`src/rtl/tmr_result_fifo.sv`:
```
// Result FIFO behind the TMR voter: first-word-fall-through storage of {TMR_error, data} words,
// with a saturating error counter and an intake halt after the first accepted error-tagged word.
module tmr_result_fifo #(
    parameter int unsigned DATA_LEN  = 8,
    parameter int unsigned DEPTH     = 4,
    parameter int unsigned ERR_CNT_W = 4
) (
    input  logic                 clk,
    input  logic                 reset,
    input  logic [DATA_LEN-1:0]  data_in,
    input  logic                 in_valid,
    input  logic                 TMR_error,
    input  logic                 halt_clr,
    output logic [DATA_LEN-1:0]  out_data,
    output logic                 out_err,
    output logic                 out_valid,
    input  logic                 out_ready,
    output logic                 full,
    output logic                 halted,
    output logic                 drop_flag,
    output logic [ERR_CNT_W-1:0] err_count
);

    localparam int unsigned PTR_W = (DEPTH > 1) ? $clog2(DEPTH) : 1;
    localparam int unsigned CNT_W = $clog2(DEPTH + 1);

    typedef enum logic {
        RUN  = 1'b0,
        HALT = 1'b1
    } state_t;

    state_t state;
    state_t state_next;

    logic [DATA_LEN-1:0] mem_data [DEPTH];
    logic                mem_err  [DEPTH];

    logic [PTR_W-1:0]    wr_ptr;
    logic [PTR_W-1:0]    rd_ptr;
    logic [PTR_W-1:0]    wr_ptr_next;
    logic [PTR_W-1:0]    rd_ptr_next;
    logic [CNT_W-1:0]    count;
    logic [CNT_W-1:0]    count_next;
    logic                push;
    logic                pop;
    logic [DATA_LEN-1:0] head_data_next;
    logic                head_err_next;

    // full/halted are the registered values, so intake never depends on a same-cycle pop
    assign push = in_valid & ~full & ~halted;
    assign pop  = out_valid & out_ready;

    // Pointer and occupancy update
    always_comb begin
        wr_ptr_next = wr_ptr;
        rd_ptr_next = rd_ptr;
        if (push) begin
            wr_ptr_next = wr_ptr + PTR_W'(1);
        end
        if (pop) begin
            rd_ptr_next = rd_ptr + PTR_W'(1);
        end
        count_next = count + CNT_W'(push) - CNT_W'(pop);
    end

    // Head word for next cycle; the word being written is the head only when it lands on rd_ptr_next
    always_comb begin
        head_data_next = '0;
        head_err_next  = 1'b0;
        if (count_next != '0) begin
            if (push && (wr_ptr == rd_ptr_next)) begin
                head_data_next = data_in;
                head_err_next  = TMR_error;
            end else begin
                head_data_next = mem_data[rd_ptr_next];
                head_err_next  = mem_err[rd_ptr_next];
            end
        end
    end

    // Intake control FSM
    always_comb begin
        state_next = state;
        case (state)
            RUN: begin
                if (push && TMR_error) begin
                    state_next = HALT;
                end
            end
            HALT: begin
                if (halt_clr && (count == '0)) begin
                    state_next = RUN;
                end
            end
        endcase
    end

    always_ff @(posedge clk or posedge reset) begin
        if (reset) begin
            state <= RUN;
        end else begin
            state <= state_next;
        end
    end

    // Storage array carries no reset; the valid window is defined by the pointers
    always_ff @(posedge clk) begin
        if (push) begin
            mem_data[wr_ptr] <= data_in;
            mem_err[wr_ptr]  <= TMR_error;
        end
    end

    always_ff @(posedge clk or posedge reset) begin
        if (reset) begin
            wr_ptr    <= '0;
            rd_ptr    <= '0;
            count     <= '0;
            out_valid <= 1'b0;
            full      <= 1'b0;
            halted    <= 1'b0;
            out_data  <= '0;
            out_err   <= 1'b0;
        end else begin
            wr_ptr    <= wr_ptr_next;
            rd_ptr    <= rd_ptr_next;
            count     <= count_next;
            out_valid <= (count_next != '0);
            full      <= (count_next == CNT_W'(DEPTH));
            halted    <= (state_next == HALT);
            out_data  <= head_data_next;
            out_err   <= head_err_next;
        end
    end

    // Sticky drop indication and saturating error count
    always_ff @(posedge clk or posedge reset) begin
        if (reset) begin
            drop_flag <= 1'b0;
            err_count <= '0;
        end else begin
            if (in_valid && (full || halted)) begin
                drop_flag <= 1'b1;
            end
            if (push && TMR_error && (err_count != '1)) begin
                err_count <= err_count + ERR_CNT_W'(1);
            end
        end
    end

endmodule

```
`config.mk`:
```
export PLATFORM = asap7
export DESIGN_NAME = tmr_result_fifo
export DESIGN_NICKNAME = d
export VERILOG_FILES = /design/src/rtl/tmr_result_fifo.sv
export SDC_FILE = /design/constraint.sdc
export NUM_CORES = 1
export LEC_CHECK = 0
export ABC_AREA = 1
export ABC_CLOCK_PERIOD_IN_PS = 330
export BUFFER_PORTS_ARGS = -buffer_cell BUFx2_ASAP7_75t_R
export CAP_MARGIN = 20
export CORE_MARGIN = 1
export CORE_UTILIZATION = 50
export CORNER = TC
export DETAILED_ROUTE_END_ITERATION = 7
export MAX_ROUTING_LAYER = M5
export PLACE_DENSITY_LB_ADDON = 0.1
export SYNTH_ARGS = -nofsm -noshare
export SYNTH_HDL_FRONTEND = slang
export SYNTH_SLANG_ARGS = --single-unit
```
`constraint.sdc`:
```
# times in ps, capacitances in fF
create_clock -name clk -period 330 [get_ports clk]
set_input_delay 16.5 -clock clk [delete_from_list [all_inputs] [get_ports clk]]
set_output_delay 16.5 -clock clk [all_outputs]
set_load 1 [all_outputs]
```
==> results of run 1 <==
[cells in the mapped netlist]
cell type / number / area [um^2]
OAI21x1: 23 / 2.683
AND4x1: 1 / 0.1021
AOI21x1: 33 / 3.849
AO21x1: 3 / 0.2624
OR3x1: 3 / 0.2624
INVx2: 3 / 0.1750
NAND3x1: 10 / 1.604
OA21x2: 36 / 3.674
DFFASRHQNx1: 24 / 9.098
DFFHQNx1: 36 / 10.50
NAND2x2: 4 / 0.5832
BUFx2: 8 / 0.5832
NOR2x2: 2 / 0.2916
FAx1: 1 / 0.2041
INVx4: 2 / 0.1750
NAND2x1: 58 / 5.074
NOR2x1: 6 / 0.5249
BUFx3: 5 / 0.4374
AOI211x1: 1 / 0.1750
TIEHIx1: 1 / 0.04374
NAND3x2: 2 / 0.5832
XOR2x2: 7 / 1.123
NOR3x1: 19 / 3.047
BUFx6f: 2 / 0.2916
INVx3: 1 / 0.07290
INVx1: 24 / 1.050
XNOR2x2: 1 / 0.1604
[area by class of cell]
| type | count | area (um^2) | area share (%) |
|---|---|---|---|
| clock inverters | 2 | 0.1458 | 0.2577 |
| well taps | 70 | 2.041 | 3.607 |
| tie cells | 24 | 1.050 | 1.855 |
| multi-input cells | 211 | 24.35 | 43.03 |
| flip-flops and latches | 60 | 19.60 | 34.63 |
| clock buffers | 14 | 1.502 | 2.654 |
| inverters | 30 | 1.487 | 2.628 |
| repair buffers | 82 | 6.415 | 11.34 |
[layout by cell type, fill, tap and decap left out, types with 19 or more instances in the layout]
| master | count |
|---|---|
| NOR3x1 | 19 |
| OA21x2 | 36 |
| DFFASRHQNx1 | 24 |
| DFFHQNx1 | 36 |
| AOI21x1 | 33 |
| BUFx2 | 69 |
| TIEHIx1 | 24 |
| NAND2x1 | 58 |
| BUFx3 | 20 |
| INVx1 | 23 |
| OAI21x1 | 23 |
[critical path, cell delays in order, from the launching register on]
cell         delay [ps]
DFFASRHQNx1          77
NAND3x2              34
INVx2                13
NAND2x1              13
AOI21x1              15
FAx1                 48
BUFx3                27
OAI21x1              16
NOR2x2               32
AOI21x1              20
[logic make-up after synthesis]
group	share of synthesized area, %
xor+xnor	2.752
compound gates	22.83
fa+ha+maj	0.4378
other cells	0.09381
buf+inv	5.972
flops	42.03
simple gates	25.89
[metrics by stage]
step | hold slack, ps | utilization, % | worst slack, ps | cells | area, um^2
after floorplan | 23.66 | - | -8.298 | 339 | 47.63
after global placement | 46.84 | 57.22 | 3.021 | 439 | 51.98
after detailed placement | 47.02 | 57.22 | -8.694 | 439 | 51.98
after CTS | 0.1730 | 61.24 | -1.674 | 482 | 55.62
after global routing | 1.381 | 62.30 | -3.056 | 493 | 56.59
final | 0.8500 | 62.30 | 12.51 | 493 | 56.59
[state kept, by name (all words and copies together) (netlist names)]
register	count
mem_data	32
out_data	8
err_count	4
mem_err	4
count	3
rd_ptr	2
wr_ptr	2
drop_flag	1
full	1
halted	1
out_err	1
out_valid	1
[worst min path at each step]
stage,start,end,slack [ps],cells past startpoint
final,reset,out_data[5],0.8,2
after global routing,reset,out_data[5],1,2
after CTS,data_in[0],out_data[0],0.2,4
after detailed placement,in_valid,drop_flag,47,2
after global placement,in_valid,drop_flag,47,2
after floorplan,in_valid,drop_flag,24,1
[per-layer routing]
metal / part of all wire [%] / wire, um
M7: 0 / 0
M3: 50 / 413
M4: 6.1 / 51
M6: 0 / 0
M2: 42 / 346
M5: 2.3 / 19
[where the power goes]
| part | total (mW) | switching [mW] | internal, mW |
|---|---|---|---|
| sequential | 0.481 | 0.0866 | 0.394 |
| combinational | 0.704 | 0.381 | 0.323 |
| clock | 0.157 | 0.0788 | 0.0783 |
| total | 1.34 | 0.547 | 0.796 |
[timing repair]
item,in CTS,in global routing
endpoints found under the hold margin,47,10
pin swaps,1,3
endpoints found under the setup margin,10,10
resized for setup,0,2
gates cloned,0,1
setup buffers,2,5
hold buffers,25,5
==> impl_metrics.tcl, run 1 <==
set metrics [dict create \
    yosys_warnings 1 \
    viasPerCell 6.197 \
    vdd_drop_max_v 0.008332 \
    outcome "finished, final reports clean" \
    power_density_mw_per_mm2 23720 \
    gr-usage-m3_pct 15.30 \
    gr-total-overflow 0 \
    power_mw 1.342 \
    relSlewSlack_pct 34.09 \
    ant_nets 0 \
    startpoint_type "flop" \
    dp_hpwl_um 568.1 \
    skew_ps 6.159 \
    nNetsFinal 433 \
    critPathCaptureType "flop" \
    clk_pin_slew_ps 33 \
    synth_cells 316 \
    post-route-period-util_pct 96.21 \
    ctsLongestPathBuffers 2 \
    cts_sinks 60 \
    numPortBuffers 30 \
    die_h_um 11.66 \
    die_w_um 11.66 \
    worstMarginPinSlew_ps 210.9 \
    die-area_um2 135.9 \
    drt_iter0_drc 29 \
    area_growth_syn_to_layout_pct 21.36 \
    htree_levels 3 \
    grtUsageTotal_pct 10.27 \
    post_drt_wl_per_cell_um 1.686 \
    syn_area_per_cell_um2 0.1476 \
    setup_violations 0 \
    use_m4_pct 2.424 \
    diodes 0 \
    worstSetupPathType "reg -> reg" \
    r2r_cells 9 \
    vias 3055 \
    clk_latency_ps 63 \
    rsz0062_at_grt "yes" \
    slew_viol_final 0 \
    wl_um 831 \
    seq_area_frac_synth_pct 42.03 \
    synthDistinctLibCells 27 \
    crit_fanout 5 \
    drive_gt1_share_pct 37.35 \
    syn-cell-area_um2 46.63 \
    fillers 517 \
    crit_end "out_data[6]" \
    hold_viol_final 0 \
    leakagePower_nw 40.24 \
    busiest_layer "M2" \
    grt_max_degree 25 \
    grt_first_pass_wirelength_um 1353 \
    dr.pass1.iters 3 \
    row_count 35 \
    crit_required_ps 371 \
    grt_pass1_vias 2789 \
    start_util_pct 51.33 \
    hold_class "in -> async" \
    startpoint "full" \
    cts_buffers 9 \
    cts_tree "done" \
    worstReg2RegEnd "out_data[6]" \
    regToRegSetupSlack_ps 13 \
    ys_ff_latch 60 \
    worstReg2RegStart "full" \
    worstPathArrival_ps 359 \
    max_freq_mhz 3150 \
    ios 31 \
    place.gp.congestion 0.5544 \
    drv_cap 0 \
    tns_ps 0 \
    coreArea_um2 90.83 \
    fin_crit_ps 317.5 \
    use_m2_pct 18.69 \
    remaining_drc_errors 0 \
    cts-root-buf "BUFx2" \
]
No activity file was read; power rests on OpenSTA's default activity.
==> run 2, diff against run 1 <==
--- a/config.mk
+++ b/config.mk
@@ -10,7 +10,7 @@
 export BUFFER_PORTS_ARGS = -buffer_cell BUFx2_ASAP7_75t_R
 export CAP_MARGIN = 20
 export CORE_MARGIN = 1
-export CORE_UTILIZATION = 50
+export CORE_UTILIZATION = 54
 export CORNER = TC
 export DETAILED_ROUTE_END_ITERATION = 7
 export MAX_ROUTING_LAYER = M5
==> impl_metrics.tcl, run 2 (synthesized netlist as in run 1, its figures left out) <==
set metrics [dict create \
    start_util_pct 55.01 \
    fin_util_pct 66.29 \
    post_drt_wl_per_cell_um 1.758 \
    row_count 34 \
    power_density_mw_per_mm2 23750 \
    startpoint_type "flop" \
    seq_area_um2 19.60 \
    leakagePower_nw 39.97 \
    vdd_drop_max_v 0.005558 \
    gr-total-overflow 0 \
    wl_um 856 \
    route.m4.wl_um 53 \
    hold_class "in -> reg" \
    crit_fanout 5 \
    relSlewSlack_pct 35.02 \
    regMostFlops "mem_data" \
    mostFrequentLayoutCells "70 x BUFx2, 58 x NAND2x1, 36 x OA21x2, 36 x DFFHQNx1, 33 x AOI21x1" \
    worstSetupPathType "reg -> reg" \
    clk_pin_slew_ps 29 \
    worstMarginPinSlew_ps 207.9 \
    hold_viol_final 0 \
    wl_m3_um 419 \
    internal-power_mw 0.7896 \
    place.gp.congestion 0.5796 \
    grtUsageTotal_pct 11.45 \
    vias 3052 \
    die_h_um 11.29 \
    final_common_cell "BUFx2" \
    multi_input_area_um2 24.35 \
    numPortBuffers 30 \
    tns_ps 0 \
    fin_crit_ps 319.5 \
    grt_max_degree 25 \
    drt_iter0_drc 30 \
    nNetsFinal 429 \
    drv_cap 0 \
    crit_required_ps 370 \
    remaining_drc_errors 0 \
    htree_levels 3 \
    wirelength_m2_um 360 \
    power_switching_mw 0.5451 \
    outcome "finished, final reports clean" \
    combinationalPowerShare_pct 52.4 \
    drive_gt1_share_pct 36.75 \
    diodes 0 \
    worstPathArrival_ps 360 \
    grt_pass1_vias 2939 \
    cts_buffers 9 \
    die-area_um2 127.5 \
    cts_tree "done" \
    ant_nets 0 \
    largest_reg_flops 32 \
    cts_sinks 60 \
    ctsLongestPathBuffers 2 \
    critPathCaptureType "flop" \
    fillers 463 \
    area_growth_syn_to_layout_pct 20.51 \
    clk_latency_ps 62 \
    dr.pass1.iters 2 \
    pwr-share-clk_pct 11.4 \
    die_w_um 11.29 \
    largestRegisters "mem_data: 32 flops, out_data: 8 flops" \
    p_seq_share_pct 36.2 \
    setup_violations 0 \
    cts-root-buf "BUFx2" \
    skew_ps 6.371 \
    slew_viol_final 0 \
    coreArea_um2 84.77 \
    viasPerCell 6.267 \
    dp_hpwl_um 586.4 \
    ios 31 \
    max_freq_mhz 3129 \
    grt_first_pass_wirelength_um 1387 \
    post-route-period-util_pct 96.83 \
    swShare_pct 40.84 \
]
## run 2: cell types whose count changed in the layout (fill, tap and decap cells not counted), sizes merged
cell  change
BUF       -2
INV       -2
## run 2: final timing paths
check,end,cells past startpoint,slack [ps],from
max,out_err,9,10,halted
min,out_data[5],4,4,data_in[5]
max reg2reg,out_err,9,10,halted
min reg2reg,mem_data[0][5],2,67,mem_data[0][5]
max in group asynchronous,out_data[1],3,271,reset
min in group asynchronous,drop_flag,3,17,reset
## run 2: layout make-up
class                   count  share of cell area, %
repair buffers             78                  10.98
tie cells                  24                  1.868
inverters                  30                  2.647
flip-flops and latches     60                  34.87
well taps                  68                  3.529
multi-input cells         211                  43.33
clock buffers              16                  2.776
## run 2: per-stage QoR
stage / worst slack (ps) / std cells / power, mW / hold WS [ps] / cell area, um^2
final: 10.45 / 487 / 1.335 / 3.752 / 56.19
after global routing: -0.8872 / 487 / 1.385 / 1.469 / 56.19
after CTS: -0.3249 / 478 / 1.314 / 0.3127 / 55.39
after detailed placement: -5.181 / 438 / 1.159 / 48.29 / 52.07
after global placement: 2.501 / 438 / 1.154 / 47.63 / 52.07
after floorplan: -8.298 / 339 / 1.052 / 23.66 / 47.63
## run 2: power by group through the flow
stage | Combinational [mW] | Clock [mW] | Sequential (mW)
after CTS | 0.679 | 0.152 | 0.484
after global placement | 0.661 | 0 | 0.493
after global routing | 0.737 | 0.158 | 0.490
after floorplan | 0.566 | 0 | 0.486
after detailed placement | 0.666 | 0 | 0.493
final | 0.700 | 0.152 | 0.483
## run 2: critical path: stages, from the launching register on
cell and delay, ps:
DFFASRHQNx1 76, NAND3x2 35, INVx2 13, NAND2x1 14
AOI21x1 17, FAx1 46, BUFx3 27, OAI21x1 17
NOR2x2 33, AOI21x1 19
## run 2: routing by layer
layer | up-vias | share of wire [%] | GRT usage (%)
M3 | 111 | 49 | 17.38
M5 | 0 | 2.7 | 3.050
M1 | 1207 | - | -
M2 | 1711 | 42 | 20.48
M4 | 23 | 6.2 | 2.034
M6 | 0 | 0 | -
M7 | - | 0 | -
## run 2: what timing repair did
action / 4_1_cts / 5_1_grt
gates cloned: 0 / 1
pin swaps: 2 / 4
hold endpoints to repair: 48 / 13
hold buffers: 23 / 4
setup buffers: 1 / 4
gates resized for setup: 0 / 2
endpoints found under the setup margin: 9 / 10
==> run 3, diff against run 2 <==
--- a/config.mk
+++ b/config.mk
@@ -6,15 +6,16 @@
 export NUM_CORES = 1
 export LEC_CHECK = 0
 export ABC_AREA = 1
-export ABC_CLOCK_PERIOD_IN_PS = 330
+export ABC_CLOCK_PERIOD_IN_PS = 320
 export BUFFER_PORTS_ARGS = -buffer_cell BUFx2_ASAP7_75t_R
 export CAP_MARGIN = 20
 export CORE_MARGIN = 1
-export CORE_UTILIZATION = 54
+export CORE_UTILIZATION = 60
 export CORNER = TC
 export DETAILED_ROUTE_END_ITERATION = 7
 export MAX_ROUTING_LAYER = M5
 export PLACE_DENSITY_LB_ADDON = 0.1
+export REMOVE_ABC_BUFFERS = 1
 export SYNTH_ARGS = -nofsm -noshare
 export SYNTH_HDL_FRONTEND = slang
 export SYNTH_SLANG_ARGS = --single-unit
==> constraint.sdc (replaced) <==
# times in ps, capacitances in fF
create_clock -name clk -period 320 [get_ports clk]
set_input_delay 16 -clock clk [delete_from_list [all_inputs] [get_ports clk]]
set_output_delay 16 -clock clk [all_outputs]
set_load 1 [all_outputs]
==> impl_metrics.tcl, run 3 (synthesized netlist as in run 1, its figures left out) <==
set metrics [dict create \
    clk_pin_slew_ps 30 \
    drv_cap 0 \
    cts-root-buf "BUFx2" \
    placedCellCount 433 \
    numPortBuffers 30 \
    die_w_um 10.82 \
    path_common_cell "AOI21x1" \
    slowest_stage "DFFASRHQNx1" \
    use_m4_pct 2.888 \
    grt_max_degree 25 \
    hold_ws_ps 0.7712 \
    fillers 406 \
    ctsLongestPathBuffers 2 \
    die-area_um2 117.0 \
    internal-power_mw 0.8019 \
    dp_hpwl_um 539.6 \
    post-route-period-util_pct 97.75 \
    gr-total-overflow 0 \
    coreArea_um2 75.58 \
    pwr-share-clk_pct 10.9 \
    remaining_drc_errors 0 \
    clk_latency_ps 61 \
    dr.pass1.iters 3 \
    worstPathArrival_ps 353 \
    diodes 0 \
    vias 3099 \
    largest_reg_flops 32 \
    wl_um 849 \
    path_depth 9 \
    critPathCaptureType "flop" \
    rsz0062_at_grt "yes" \
    cts_sinks 60 \
    max_freq_mhz 3197 \
    viasPerCell 6.456 \
    nNetsFinal 426 \
    combinationalPowerShare_pct 52.6 \
    fin_crit_ps 312.8 \
    crit_fanout 5 \
    worstSetupPathType "reg -> reg" \
    final_common_cell "BUFx2" \
    use_m2_pct 20.39 \
    power_density_mw_per_mm2 24490 \
    p_seq_share_pct 36.5 \
    path_buf_inv 2 \
    hold_class "in -> async" \
    ios 31 \
    wirelength_m2_um 302 \
    hold_viol_final 0 \
    instances_no_fill 480 \
    die_h_um 10.82 \
    busiest_layer "M3" \
    fin_util_pct 73.71 \
    outcome "finished, final reports clean" \
    swShare_pct 41.23 \
    skew_ps 5.645 \
    power_switching_mw 0.5625 \
    gr-usage-m3_pct 21.06 \
    vdd_drop_max_v 0.006803 \
    ant_nets 0 \
    cp_top_family "simple AND/OR/NAND/NOR gates" \
    cts_buffers 9 \
    place.gp.congestion 0.5694 \
    route.m4.wl_um 71 \
    wl_m3_um 449 \
    slew_viol_final 0 \
    worstMarginPinSlew_ps 203.0 \
    post_drt_wl_per_cell_um 1.769 \
    grt_first_pass_wirelength_um 1399 \
    drt_iter0_drc 40 \
    row_count 32 \
    largestRegisters "mem_data: 32 flops, out_data: 8 flops" \
    startpoint_type "flop" \
    leakagePower_nw 39.24 \
    grtUsageTotal_pct 12.71 \
    htree_levels 3 \
    relSlewSlack_pct 36.58 \
    r2r_cells 9 \
    crit_required_ps 361 \
    regMostFlops "mem_data" \
    drive_gt1_share_pct 36.30 \
    path_cells "NAND3x2 > INVx2 > NAND2x1 > AOI21x1 > FAx1 > BUFx3 > OAI21x1 > NOR2x2 > AOI21x1" \
    area_growth_syn_to_layout_pct 19.48 \
    cpPeakStageDelay_ps 76 \
    cts_tree "done" \
    mostFrequentLayoutCells "71 x BUFx2, 58 x NAND2x1, 36 x OA21x2, 36 x DFFHQNx1, 33 x AOI21x1" \
    setup_violations 0 \
    start_util_pct 61.69 \
    grt_pass1_vias 2974 \
]
## run 3: changes by cell type in the layout (fill, tap and decap cells not counted), sizes merged
cell / delta
BUF: -3
## run 3: power groups by stage
stage          combinational [mW]  sequential [mW]  clock (mW)
6_report                    0.718            0.498       0.148
5_1_grt                     0.752            0.505       0.156
4_1_cts                     0.712            0.498       0.149
3_5_place_dp                0.688            0.508           0
3_3_place_gp                0.678            0.506           0
2_1_floorplan               0.570            0.501           0
## run 3: layout make-up
type,count,area [um^2],share of cell area [%]
Tap cell,64,1.866,3.350
Sequential cell,60,19.60,35.17
Clock buffer,16,1.473,2.643
Inverter,30,1.487,2.669
Tie cell,24,1.050,1.884
Timing Repair Buffer,75,5.890,10.57
Multi-Input combinational cell,211,24.35,43.71
## run 3: timing repair
item	CTS	global route
setup buffers	1	1
cloned	1	0
endpoints found under the hold margin	47	3
pin swaps	2	3
resized for setup	2	0
hold buffers	26	2
setup endpoints to repair	10	9
## run 3: through the flow
step	power [mW]	area (um^2)	worst slack, ps	setup TNS, ps
floorplan	1.070	46.32	-72.30	-656.5
finish	1.364	55.71	7.190	0
global placement	1.184	51.86	2.108	0
global route	1.414	55.71	-5.127	-16.29
CTS	1.360	55.48	1.578	0
detailed placement	1.195	51.86	-13.21	-117.1
## run 3: worst paths after layout
| check | startpoint | endpoint | slack (ps) |
|---|---|---|---|
| setup / recovery | full | out_data[2] | 7 |
| hold / removal | reset | err_count[3] | 0.8 |
| setup reg to reg | full | out_data[2] | 7 |
| hold reg to reg | err_count[0] | err_count[0] | 65 |
| max in group asynchronous | reset | count[1] | 280 |
| min in group clk | data_in[2] | out_data[2] | 3 |
## run 3: worst reg2reg max path, stage delays in order, from the launching register on
cell	delay [ps]
DFFASRHQNx1	76
NAND3x2	31
INVx2	14
NAND2x1	14
AOI21x1	15
FAx1	46
BUFx3	27
OAI21x1	17
NOR2x2	33
AOI21x1	20
## run 3: layer usage
metal | share of wire [%] | vias to the layer above
M1 | - | 1201
M2 | 36 | 1715
M3 | 53 | 153
M4 | 8.4 | 30
M5 | 2.9 | 0
M6 | 0 | 0
M7 | 0 | -
